[config.mk]
export PLATFORM = asap7
export DESIGN_NAME = timer_core
export DESIGN_NICKNAME = d
export VERILOG_FILES = /design/src/rtl/timer_core.sv
export SDC_FILE = /design/constraint.sdc
export NUM_CORES = 1
export LEC_CHECK = 0
export ABC_AREA = 1
export BUFFER_PORTS_ARGS = -buffer_cell BUFx2_ASAP7_75t_R
export CORE_UTILIZATION = 48
export CORNER = WC
export CTS_CLUSTER_DIAMETER = 8
export CTS_CLUSTER_SIZE = 30
export DETAILED_ROUTE_END_ITERATION = 7
export PLACE_DENSITY = 0.65
export SYNTH_ARGS = -nofsm -noshare
export SYNTH_HDL_FRONTEND = slang
export SYNTH_SLANG_ARGS = --single-unit
export TNS_END_PERCENT = 10
[constraint.sdc]
# times in ps, capacitances in fF
create_clock -name clk -period 515 [get_ports clk]
set_clock_uncertainty 20 [all_clocks]
set_input_delay 128.75 -clock clk [delete_from_list [all_inputs] [get_ports clk]]
set_output_delay 128.75 -clock clk [all_outputs]
set_load 2 [all_outputs]
[src/rtl/timer_core.sv]
// Stopwatch core: divides clk into 1 s ticks and counts BCD m:ss under start/pause/clear,
// raising timeout and freezing once the programmed limit is reached.
module timer_core #(
    parameter int unsigned TICK_DIV  = 100_000_000,
    parameter int unsigned LIMIT_MIN = 2,
    parameter int unsigned LIMIT_SEC = 0
) (
    input  logic       clk,
    input  logic       rst,
    input  logic       start,
    input  logic       clear,
    output logic [3:0] sec_lo,
    output logic [3:0] sec_hi,
    output logic [3:0] min_cnt,
    output logic       min,
    output logic       timeout,
    output logic       running
);

    localparam int unsigned    PreW   = $clog2(TICK_DIV);
    localparam logic [PreW-1:0] PreMax = PreW'(TICK_DIV - 1);
    localparam logic [3:0]     LimLo  = 4'(LIMIT_SEC % 10);
    localparam logic [3:0]     LimHi  = 4'(LIMIT_SEC / 10);
    localparam logic [3:0]     LimMin = 4'(LIMIT_MIN);

    typedef enum logic [1:0] {StIdle, StRun, StPause, StDone} state_e;

    state_e          state_q, state_d;
    logic [PreW-1:0] pre_q, pre_d;
    logic [3:0]      sec_lo_q, sec_lo_d;
    logic [3:0]      sec_hi_q, sec_hi_d;
    logic [3:0]      min_cnt_q, min_cnt_d;
    logic            min_q, min_d;
    logic            timeout_q, timeout_d;

    logic            tick;
    logic            at_limit;
    logic [3:0]      inc_lo, inc_hi, inc_min;

    // Digits as they would read after one more second
    always_comb begin
        inc_lo  = sec_lo_q + 4'd1;
        inc_hi  = sec_hi_q;
        inc_min = min_cnt_q;
        if (sec_lo_q == 4'd9) begin
            inc_lo = 4'd0;
            if (sec_hi_q == 4'd5) begin
                inc_hi  = 4'd0;
                inc_min = min_cnt_q + 4'd1;
            end else begin
                inc_hi = sec_hi_q + 4'd1;
            end
        end
    end

    assign tick     = (state_q == StRun) && (pre_q == PreMax);
    assign at_limit = (inc_lo == LimLo) && (inc_hi == LimHi) && (inc_min == LimMin);

    always_comb begin
        state_d   = state_q;
        pre_d     = pre_q;
        sec_lo_d  = sec_lo_q;
        sec_hi_d  = sec_hi_q;
        min_cnt_d = min_cnt_q;
        min_d     = min_q;
        timeout_d = timeout_q;

        if (clear) begin
            state_d   = StIdle;
            pre_d     = '0;
            sec_lo_d  = 4'd0;
            sec_hi_d  = 4'd0;
            min_cnt_d = 4'd0;
            min_d     = 1'b0;
            timeout_d = 1'b0;
        end else begin
            unique case (state_q)
                StIdle: begin
                    pre_d = '0;
                    if (start) state_d = StRun;
                end
                StRun: begin
                    if (tick) begin
                        pre_d     = '0;
                        sec_lo_d  = inc_lo;
                        sec_hi_d  = inc_hi;
                        min_cnt_d = inc_min;
                        min_d     = (inc_min != 4'd0);
                        // Reaching the limit takes precedence over a coincident start
                        if (at_limit) begin
                            timeout_d = 1'b1;
                            state_d   = StDone;
                        end else if (start) begin
                            state_d = StPause;
                        end
                    end else begin
                        pre_d = pre_q + PreW'(1);
                        if (start) state_d = StPause;
                    end
                end
                StPause: begin
                    if (start) state_d = StRun;
                end
                StDone: begin
                end
                default: state_d = StIdle;
            endcase
        end
    end

    always_ff @(posedge clk) begin
        if (rst) begin
            state_q   <= StIdle;
            pre_q     <= '0;
            sec_lo_q  <= 4'd0;
            sec_hi_q  <= 4'd0;
            min_cnt_q <= 4'd0;
            min_q     <= 1'b0;
            timeout_q <= 1'b0;
        end else begin
            state_q   <= state_d;
            pre_q     <= pre_d;
            sec_lo_q  <= sec_lo_d;
            sec_hi_q  <= sec_hi_d;
            min_cnt_q <= min_cnt_d;
            min_q     <= min_d;
            timeout_q <= timeout_d;
        end
    end

    assign sec_lo  = sec_lo_q;
    assign sec_hi  = sec_hi_q;
    assign min_cnt = min_cnt_q;
    assign min     = min_q;
    assign timeout = timeout_q;
    assign running = (state_q == StRun);

endmodule

==> out/metrics.csv, run 1 <==
metric,value,unit
num_rows,34,
wl_per_cell,1.57,um
io_pins,19,
synth_area_per_cell,0.118,um2
grt_pass1_wl,1.22,mm
maxCapViolations,0,
multiInputGateArea,26.3,um2
numCtsBuffers,5,
fin_crit_sh,96.1,%
vias_per_cell,6.36,
grt_max_degree,21,
placed_area,45.6,um2
crit_arrival,536,ps
synthTopCellsByArea,"DFFHQNx1, NOR2x1, AOI21x1",
final_common_cell,INVx1,
intPower,0.0000902,W
hpwlAfterDp,547,um
utilization,53.9,%
syn_inst,363,
drc_errors,0,
end_kind,flip-flop,
tightest_slew,164,ps
ys_ff_latch,43,
die_x,11.5,um
combPwrFrac,5.8,%
route.m4.wl,25,um
h-tree-depth,2,
total_power,0.000121,W
ctsHoldBuffers,0,
portBuffers,18,
cts_tree,done,
drt_iter0_drc,60,
stdcell_area,46.5,um2
track_usage,6.86,%
synthDistinctLibCells,34,
syn-num-nets,367,
drive_above_1_share,26.8,%
crit_type,flip-flop to flip-flop,
cts.sinks,43,
place_ws,26.9,ps
first_pass_iters,3,
synthArstFlopShare,0,%
synth_top_area_share,29.2,%
synth_top_flop_cell,DFFHQNx1,
die_area,131,um2
root_buffer,BUFx2,
ir_drop,0.00102,V
switching_power,0.0000305,W
gp_congestion,0.519,
wirelength_m2,308,um
finalCriticalPeriod,495,ps
clock_latency,83,ps
r2r_end,pre_q[25]$_SDFFE_PP0P_,
diodes,0,
r2r_start,pre_q[0]$_SDFFE_PP0P_,
syn-cell-area,43.0,um2
final_cell_mix,"INVx1, NOR2x1, DFFHQNx1",
initial_utilization,49.8,%
cp-start-kind,flip-flop,
grt_pass1_vias,2777,
die_h,11.5,um
clk_pin_slew_worst_paths,64,ps
ant_nets,0,
dr_total_vias,2883,
status,"finished, final reports clean",
power_leakage,573,nW
clockPowerShare,30.1,%
core_area,86.3,um2
yosysWarningCount,1,
clockBufferDepth,2,
drt_wl_total,711,um
maxSlewViolCount,0,
power_density,2610,nW/um2
wl_m3,366,um
setup-tns-final,0,ps
final_hold_viol_count,0,
r2r_cells,11,
crit_required,556,ps
yosysTopAreaCell,DFFHQNx1,
crit_fanout,7,
setup_viol,0,
gr-total-overflow,0,
area_growth,8.18,%
critical_path.startpoint,pre_q[0]$_SDFFE_PP0P_,
final-seq-area,12.5,um2
seq_power_share,64.1,%
p_sw_share,25.2,%
min_path_type,flip-flop to flip-flop,
fmax,2020,MHz
fin_nets,388,
seq_area_frac_synth,29.2,%
worst-r2r-setup-slack,20,ps
crit_end,pre_q[25]$_SDFFE_PP0P_,
setup_ws,20.2,ps
slew_headroom,48.9,%
n_fill_cell,499,
-- routing by layer --
metal / share of wire (%) / global-route usage (%) / up-vias
M1: - / - / 1211
M2: 43 / 15.7 / 1590
M3: 51 / 14.5 / 70
M4: 3.5 / 1.50 / 12
M5: 1.5 / 1.37 / 0
M6: 0 / 0 / 0
M7: 0 / 0 / -
-- critical path, stage by stage, from the launching register on --
cell	delay [ps]
DFFHQNx1	111
NOR2x2	33
AND2x4	40
INVx3	15
NOR2x2	31
NAND3x2	45
NOR2x2	37
NAND2x2	36
NOR2x2	34
NAND2x2	29
OAI21x1	19
NOR2x1	21
-- cells by family (layout without fill, tap and decap cells) --
logic type / after synthesis / in the layout / share of synthesized area [%]
simple gates: 139 / 139 / 31.9
compound gates: 94 / 94 / 25.2
buf+inv: 76 / 98 / 9.60
flops: 43 / 43 / 29.2
xor+xnor: 11 / 11 / 4.11
-- worst min-delay path by stage --
stage,from,to,slack [ps],cells past startpoint
floorplan,timeout$_SDFFE_PP0P_,timeout$_SDFFE_PP0P_,56,1
global placement,timeout$_SDFFE_PP0P_,timeout$_SDFFE_PP0P_,59,1
detailed placement,timeout$_SDFFE_PP0P_,timeout$_SDFFE_PP0P_,61,1
CTS,timeout$_SDFFE_PP0P_,timeout$_SDFFE_PP0P_,60,1
global route,start,state_q[0]$_SDFFE_PP0P_,60,3
finish,timeout$_SDFFE_PP0P_,timeout$_SDFFE_PP0P_,60,1
-- flip-flops by register name, indices dropped and copies added, names as in the netlist --
signal and count:
min 1, sec_hi 4, pre_q 27, min_cnt 4, timeout 1, state_q 2
sec_lo 4
-- stage by stage --
stage          std cells  hold slack, ps
2_1_floorplan        363            56.3
3_3_place_gp         441            58.7
3_5_place_dp         441            61.3
4_1_cts              449            60.2
5_1_grt              453            59.5
6_report             453            60.0
-- final cells by class --
| type | instances | share of cell area, % |
|---|---|---|
| inverters | 59 | 5.99 |
| clock inverters | 2 | 0.314 |
| flip-flops and latches | 43 | 27.0 |
| repair buffers | 31 | 4.92 |
| well taps | 68 | 4.27 |
| clock buffers | 6 | 0.941 |
| multi-input cells | 244 | 56.6 |
-- synth_stat cells (5+ instances only) --
cell type,number
NAND2x1,39
OA21x2,17
XOR2x2,8
NOR2x2,5
OA211x2,6
INVx2,6
AOI21x1,31
AO21x1,12
OAI21x1,16
AOI211x1,6
NAND3x1,6
AND3x1,13
AND2x2,8
INVx1,50
NOR2x1,46
DFFHQNx1,43
BUFx2,13
AND4x1,5
OR3x1,5
-- power groups by stage --
stage               registers (W)   logic [W]  clock network [W]
floorplan               0.0000811  0.00000585                  0
global placement        0.0000811  0.00000704                  0
detailed placement      0.0000811  0.00000703                  0
CTS                     0.0000778  0.00000706          0.0000375
global route            0.0000779  0.00000737          0.0000403
finish                  0.0000778  0.00000699          0.0000365
-- what timing repair did --
| item | CTS | global route |
|---|---|---|
| resized for setup | 0 | 0 |
| setup endpoints to repair | 0 | 1 |
| setup buffers | 0 | 4 |
No activity file was read; power rests on OpenSTA's default activity.
==> inputs of run 2 (changes only) <==
GPL_ROUTABILITY_DRIVEN = 0   (was not set)
GPL_TIMING_DRIVEN = 0   (was not set)
PLACE_DENSITY = 0.68   (was 0.65)
clock period = 450 ps   (was 515 ps; I/O delays follow)
==> run 2 against run 1 <==
Compared with the run above:
- the flow now finishes with violations (negative setup slack)
- global-route usage is 0.21 points higher
- sequential cell count stayed put
- non-clock buffer count is 42 higher
- power is 22% higher
- largest cell class unchanged
- worst hold slack worse by 7.9 ps
- clock power is 36% higher
- critical path type unchanged
- design area is 8.6% higher
- critical path depth is 1 lower
- maximum frequency is 9.6% higher
- die area stayed put
- register-to-register slack worse by 22 ps
- combinational power is 29% higher
==> out/metrics.csv, run 2 (synthesis gave the netlist of run 1 again) <==
metric,value,unit,change
cp_cell_sequence,NOR2x2 -> AND2x4 -> INVx4 -> NOR2x2 -> BUFx2 -> NAND2x1 -> NOR3x1 -> AND2x2 -> XOR2x2 -> NOR2x1,,
area_growth,17.5,%,
final_cell_mix,"BUFx2, INVx1, NOR2x1",,
crit_fanout,5,,-2
clockPowerShare,33.6,%,+3.5 points
numCtsBuffers,5,,unchanged
tightest_slew,127,ps,-36.9 ps
setup_viol,1,,+1
ctsHoldBuffers,0,,unchanged
clk_pin_slew_worst_paths,63,ps,about the same
diodes,0,,unchanged
cp-start-kind,flip-flop,,
core_area,86.3,um2,unchanged
io_pins,19,,unchanged
drc_errors,0,,unchanged
setup_ws,-1.63,ps,-21.8 ps
finalCriticalPeriod,452,ps,-43.2 ps
placed_area,46.3,um2,+1.6%
worst_path_most_repeated_cell,NOR2x2,,
track_usage,7.07,%,+0.21 points
cts.sinks,43,,unchanged
die_x,11.5,um,unchanged
clock_latency,82,ps,about the same
drt_iter0_drc,25,,-58%
top_register,pre_q,,
maxCapViolations,0,,unchanged
drive_above_1_share,36.2,%,+9.5 points
hold_slack,52.1,ps,-7.91 ps
slew_headroom,60.4,%,+12 points
maxSlewViolCount,0,,unchanged
h-tree-depth,2,,unchanged
cp_top_family,simple AND/OR/NAND/NOR gates,,
combPwrFrac,6.1,%,+0.3 points
die_area,131,um2,unchanged
final_common_cell,BUFx2,,
crit_path_top_delay_cell,DFFHQNx1,,
grt_pass1_vias,2878,,+3.6%
switching_power,0.0000352,W,+15%
die_h,11.5,um,unchanged
fin_nets,431,,+11%
crit_arrival,493,ps,-43 ps
portBuffers,18,,unchanged
initial_utilization,49.8,%,unchanged
critical_path_buf_inv_count,2,,+1
ant_nets,0,,unchanged
p_sw_share,23.8,%,-1.3 points
grt_pass1_wl,1.25,mm,+2.3%
grt_max_degree,14,,-33%
seq_power_share,60.2,%,-3.9 points
cts_tree,done,,
crit_type,flip-flop to flip-flop,,
crit_required,491,ps,-65 ps
rsz0062_at_grt,true,,
fmax,2210,MHz,+9.6%
end_kind,flip-flop,,
violations,negative setup slack,,
status,"finished, violations left",,
num_rows,34,,unchanged
stdcell_area,50.5,um2,+8.6%
wl_per_cell,1.51,um,-3.5%
root_buffer,BUFx2,,
power_leakage,675,nW,+18%
total_power,0.000148,W,+22%
intPower,0.000112,W,+24%
largest_reg_flops,27,,unchanged
dr_total_vias,3076,,+6.7%
fin_crit_sh,100,%,+4.3 points
min_path_type,input port to flip-flop,,
critPathMaxStageDelay,103,ps,-7 ps
final_hold_viol_count,0,,unchanged
hpwlAfterDp,546,um,-0.20%
gr-total-overflow,0,,unchanged
power_density,2920,nW/um2,+12%
clockBufferDepth,2,,unchanged
drt_wl_total,751,um,+5.6%
vias_per_cell,6.20,,-2.6%
ir_drop,0.00142,V,+40%
first_pass_iters,3,,unchanged
## run 2: changes by cell type in the layout (fill, tap and decap cells not counted), moves of 2 or more
cell | before | now
NOR2x1 | 46 | 44
NAND2x2 | 3 | 8
INVx2 | 7 | 9
INVx3 | 4 | 2
INVx1 | 49 | 47
BUFx2 | 35 | 70
BUFx6f | 0 | 2
NOR2x2 | 5 | 7
NAND2x1 | 39 | 34
BUFx3 | 2 | 6
## run 2: layout make-up
class,instances,area [um2]
buffer,17,1.41
clock buffer,7,0.685
clock inverter,1,0.0729
fill,496,35.8
inverter,59,2.86
multi-input combinational,244,26.7
sequential,43,12.5
tap,68,1.98
timing repair buffer,56,4.14
timing repair inverter,1,0.0729
## run 2: what timing repair did
action,4_1_cts,5_1_grt
gates cloned,1,0
setup endpoints to repair,29,30
pin swaps,10,11
hold endpoints to repair,0,0
resized for setup,5,12
setup buffers,21,17
## run 2: metrics by stage
step                      TNS (ps)  std cells  utilization, %  setup slack (ps)
after floorplan              -17.7        363               -             -3.40
after global placement        -516        449            53.7             -45.4
after detailed placement      -494        449            53.7             -43.4
after CTS                    -43.1        479            56.7             -6.60
after global routing          -155        496            58.5             -16.2
final                        -1.63        496            58.5             -1.63
## run 2: worst paths after layout
kind / start / endpoint / slack, ps / cells after the start
setup / recovery: pre_q[1]$_SDFFE_PP0P_ / pre_q[11]$_SDFFE_PP0P_ / -2 / 10
hold / removal: start / state_q[1]$_SDFFE_PP0P_ / 52 / 4
setup reg to reg: pre_q[1]$_SDFFE_PP0P_ / pre_q[11]$_SDFFE_PP0P_ / -2 / 10
hold reg to reg: timeout$_SDFFE_PP0P_ / timeout$_SDFFE_PP0P_ / 60 / 1
## run 2: worst min-delay path, stage by stage
cell and delay [ps]:
BUFx2 21, INVx1 17, NAND2x1 19, AOI21x1 15
## run 2: power by group through the flow
stage | Combinational, W | Clock (W) | Sequential, W
5_1_grt | 0.00000955 | 0.0000524 | 0.0000890
3_5_place_dp | 0.00000819 | 0 | 0.0000928
4_1_cts | 0.00000898 | 0.0000501 | 0.0000889
3_3_place_gp | 0.00000816 | 0 | 0.0000928
6_report | 0.00000904 | 0.0000496 | 0.0000889
2_1_floorplan | 0.00000664 | 0 | 0.0000928
## run 2: metal layers
layer,GRT usage (%),vias to the layer above,wire [um]
M7,0,-,0
M6,0,0,0
M5,1.37,0,13
M4,1.47,13,39
M3,15.2,101,392
M2,16.0,1664,306
M1,-,1298,-
==> inputs of run 3 (changes only) <==
CORE_MARGIN = 2   (was not set)
CORE_UTILIZATION = 55   (was 48)
PLACE_DENSITY = not set   (was 0.68)
PLACE_DENSITY_LB_ADDON = 0.12   (was not set)
==> run 3 against run 2 <==
Compared with the run above:
- the run now ends clean
- sequential cell count unchanged
- power decreased by 0.89%
- die area rose by 25%
- critical path depth down 7
- maximum frequency increased by 0.82%
- clock power shrank 3%
- register-to-register slack improved by 4 ps
- critical endpoint is now running
- highest routed layer unchanged
==> out/metrics.csv, run 3 (synthesis gave the netlist of run 1 again) <==
metric,value,unit,change
status,"finished, final reports clean",,
drive_above_1_share,36.5,%,+0.28 points
numCtsBuffers,5,,unchanged
largest_reg_flops,27,,unchanged
die_area,165,um2,+25%
clk_pin_slew_worst_paths,60,ps,-2 ps
min_path_type,input port to flip-flop,,
route.m4.wl,33,um,-15%
root_buffer,BUFx2,,
fin_crit_sh,99.6,%,-0.81 points
drc_errors,0,,unchanged
dr_total_vias,3053,,-0.75%
maxSlewViolCount,0,,unchanged
drt_wl_total,765,um,+1.9%
fin_nets,425,,-1.4%
switching_power,0.0000342,W,-2.7%
clock_latency,83,ps,about the same
cts.sinks,43,,unchanged
grt_max_degree,13,,-1
portBuffers,18,,unchanged
finalCriticalPeriod,448,ps,-3.65 ps
initial_utilization,56.8,%,+7.0 points
setup_ws,2.02,ps,+3.65 ps
drt_iter0_drc,27,,+8.0%
seq_power_share,60.7,%,+0.5 points
ant_nets,0,,unchanged
clockPowerShare,32.7,%,-0.9 points
num_rows,32,,-5.9%
slew_headroom,60.2,%,-0.18 points
setup_viol,0,,-1
stdcell_count,486,,-2.0%
placed_cells,445,,-0.89%
hpwlAfterDp,565,um,+3.4%
cp_top_family,flip-flops,,
p_sw_share,23.4,%,-0.44 points
critPathMaxStageDelay,99,ps,-5 ps
wl_m3,393,um,+0.26%
crit_arrival,315,ps,-177 ps
place_ws,-42.6,ps,+0.806 ps
cp_cell_sequence,INVx1 -> NOR2x2 -> BUFx2,,
final_common_cell,BUFx2,,
fmax,2230,MHz,+0.82%
utilization,66.4,%,+7.9 points
cts_tree,done,,
end_kind,output port,,
track_usage,5.75,%,-1.3 points
cp-start-kind,flip-flop,,
wl_per_cell,1.57,um,+4.0%
h-tree-depth,2,,unchanged
area_growth,16.9,%,
rsz0062_at_grt,true,,
clockBufferDepth,2,,unchanged
crit_required,318,ps,-174 ps
crit_path_top_delay_cell,DFFHQNx1,,
ctsHoldBuffers,0,,unchanged
worst-r2r-setup-slack,3,ps,+4 ps
grt_pass1_vias,2863,,-0.52%
crit_type,flip-flop to output port,,
final_cell_mix,"BUFx2, INVx1, DFFHQNx1",,
first_pass_iters,2,,-1
vias_per_cell,6.28,,+1.3%
top_register,pre_q,,
combPwrFrac,6.5,%,+0.4 points
ir_drop,0.00138,V,-3.1%
maxCapViolations,0,,unchanged
die_x,12.8,um,+12%
core_area,75.6,um2,-12%
wirelength_m2,321,um,+4.9%
final_hold_viol_count,0,,unchanged
critical_path_buf_inv_count,2,,unchanged
top_layer_used,M5,,
die_h,12.8,um,+12%
gr-total-overflow,0,,unchanged
power_leakage,670,nW,-0.83%
tightest_slew,127,ps,+0.577 ps
intPower,0.000111,W,-0.32%
diodes,0,,unchanged
power_density,2910,nW/um2,-0.37%
grt_pass1_wl,1.28,mm,+2.6%
crit_fanout,8,,+3
io_pins,19,,unchanged
## run 3: what timing repair did
item                                    CTS  global route
cloned                                    0             0
endpoints found under the setup margin   30            31
resized for setup                         7            14
pin swaps                                 6            15
setup buffers                            21            12
## run 3: through the flow
step           TNS, ps  area, um2  total power, W  hold slack (ps)
2_1_floorplan    -17.7       43.0       0.0000994             56.3
3_3_place_gp      -444       46.2        0.000101             58.5
3_5_place_dp      -478       46.2        0.000101             63.5
4_1_cts          -20.0       48.7        0.000146             50.7
5_1_grt           -127       50.2        0.000151             48.5
6_report             0       50.2        0.000146             53.0
## run 3: worst paths after layout
kind | cells after the start | start | endpoint
worst min-delay path | 4 | start | state_q[1]$_SDFFE_PP0P_
worst min register to register | 1 | timeout$_SDFFE_PP0P_ | timeout$_SDFFE_PP0P_
worst max register to register | 11 | pre_q[0]$_SDFFE_PP0P_ | pre_q[25]$_SDFFE_PP0P_
worst max-delay path | 3 | state_q[1]$_SDFFE_PP0P_ | running
## run 3: cell type report
class	instances	area [um2]
fillers	453	25.4
flip-flops and latches	43	12.5
clock buffers	8	0.714
inverters	59	2.87
plain buffers	17	1.41
multi-input cells	244	26.9
repair buffers	51	3.86
well taps	64	1.87
## run 3: metal layers
layer / up-vias / track usage, %
M2: 1671 / 12.9
M7: - / 0
M1: 1285 / -
M6: 0 / 0
M5: 0 / 1.24
M4: 16 / 1.35
M3: 81 / 12.1
## run 3: worst min-delay path: stages
cell and delay (ps):
BUFx2 22, INVx1 18, NAND2x1 19, AOI21x1 15
## run 3: power groups by stage
stage | Clock [W] | Combinational (W) | Sequential [W]
2_1_floorplan | 0 | 0.00000664 | 0.0000928
3_3_place_gp | 0 | 0.00000822 | 0.0000928
3_5_place_dp | 0 | 0.00000825 | 0.0000928
4_1_cts | 0.0000486 | 0.00000901 | 0.0000889
5_1_grt | 0.0000519 | 0.0000100 | 0.0000889
6_report | 0.0000479 | 0.00000954 | 0.0000888
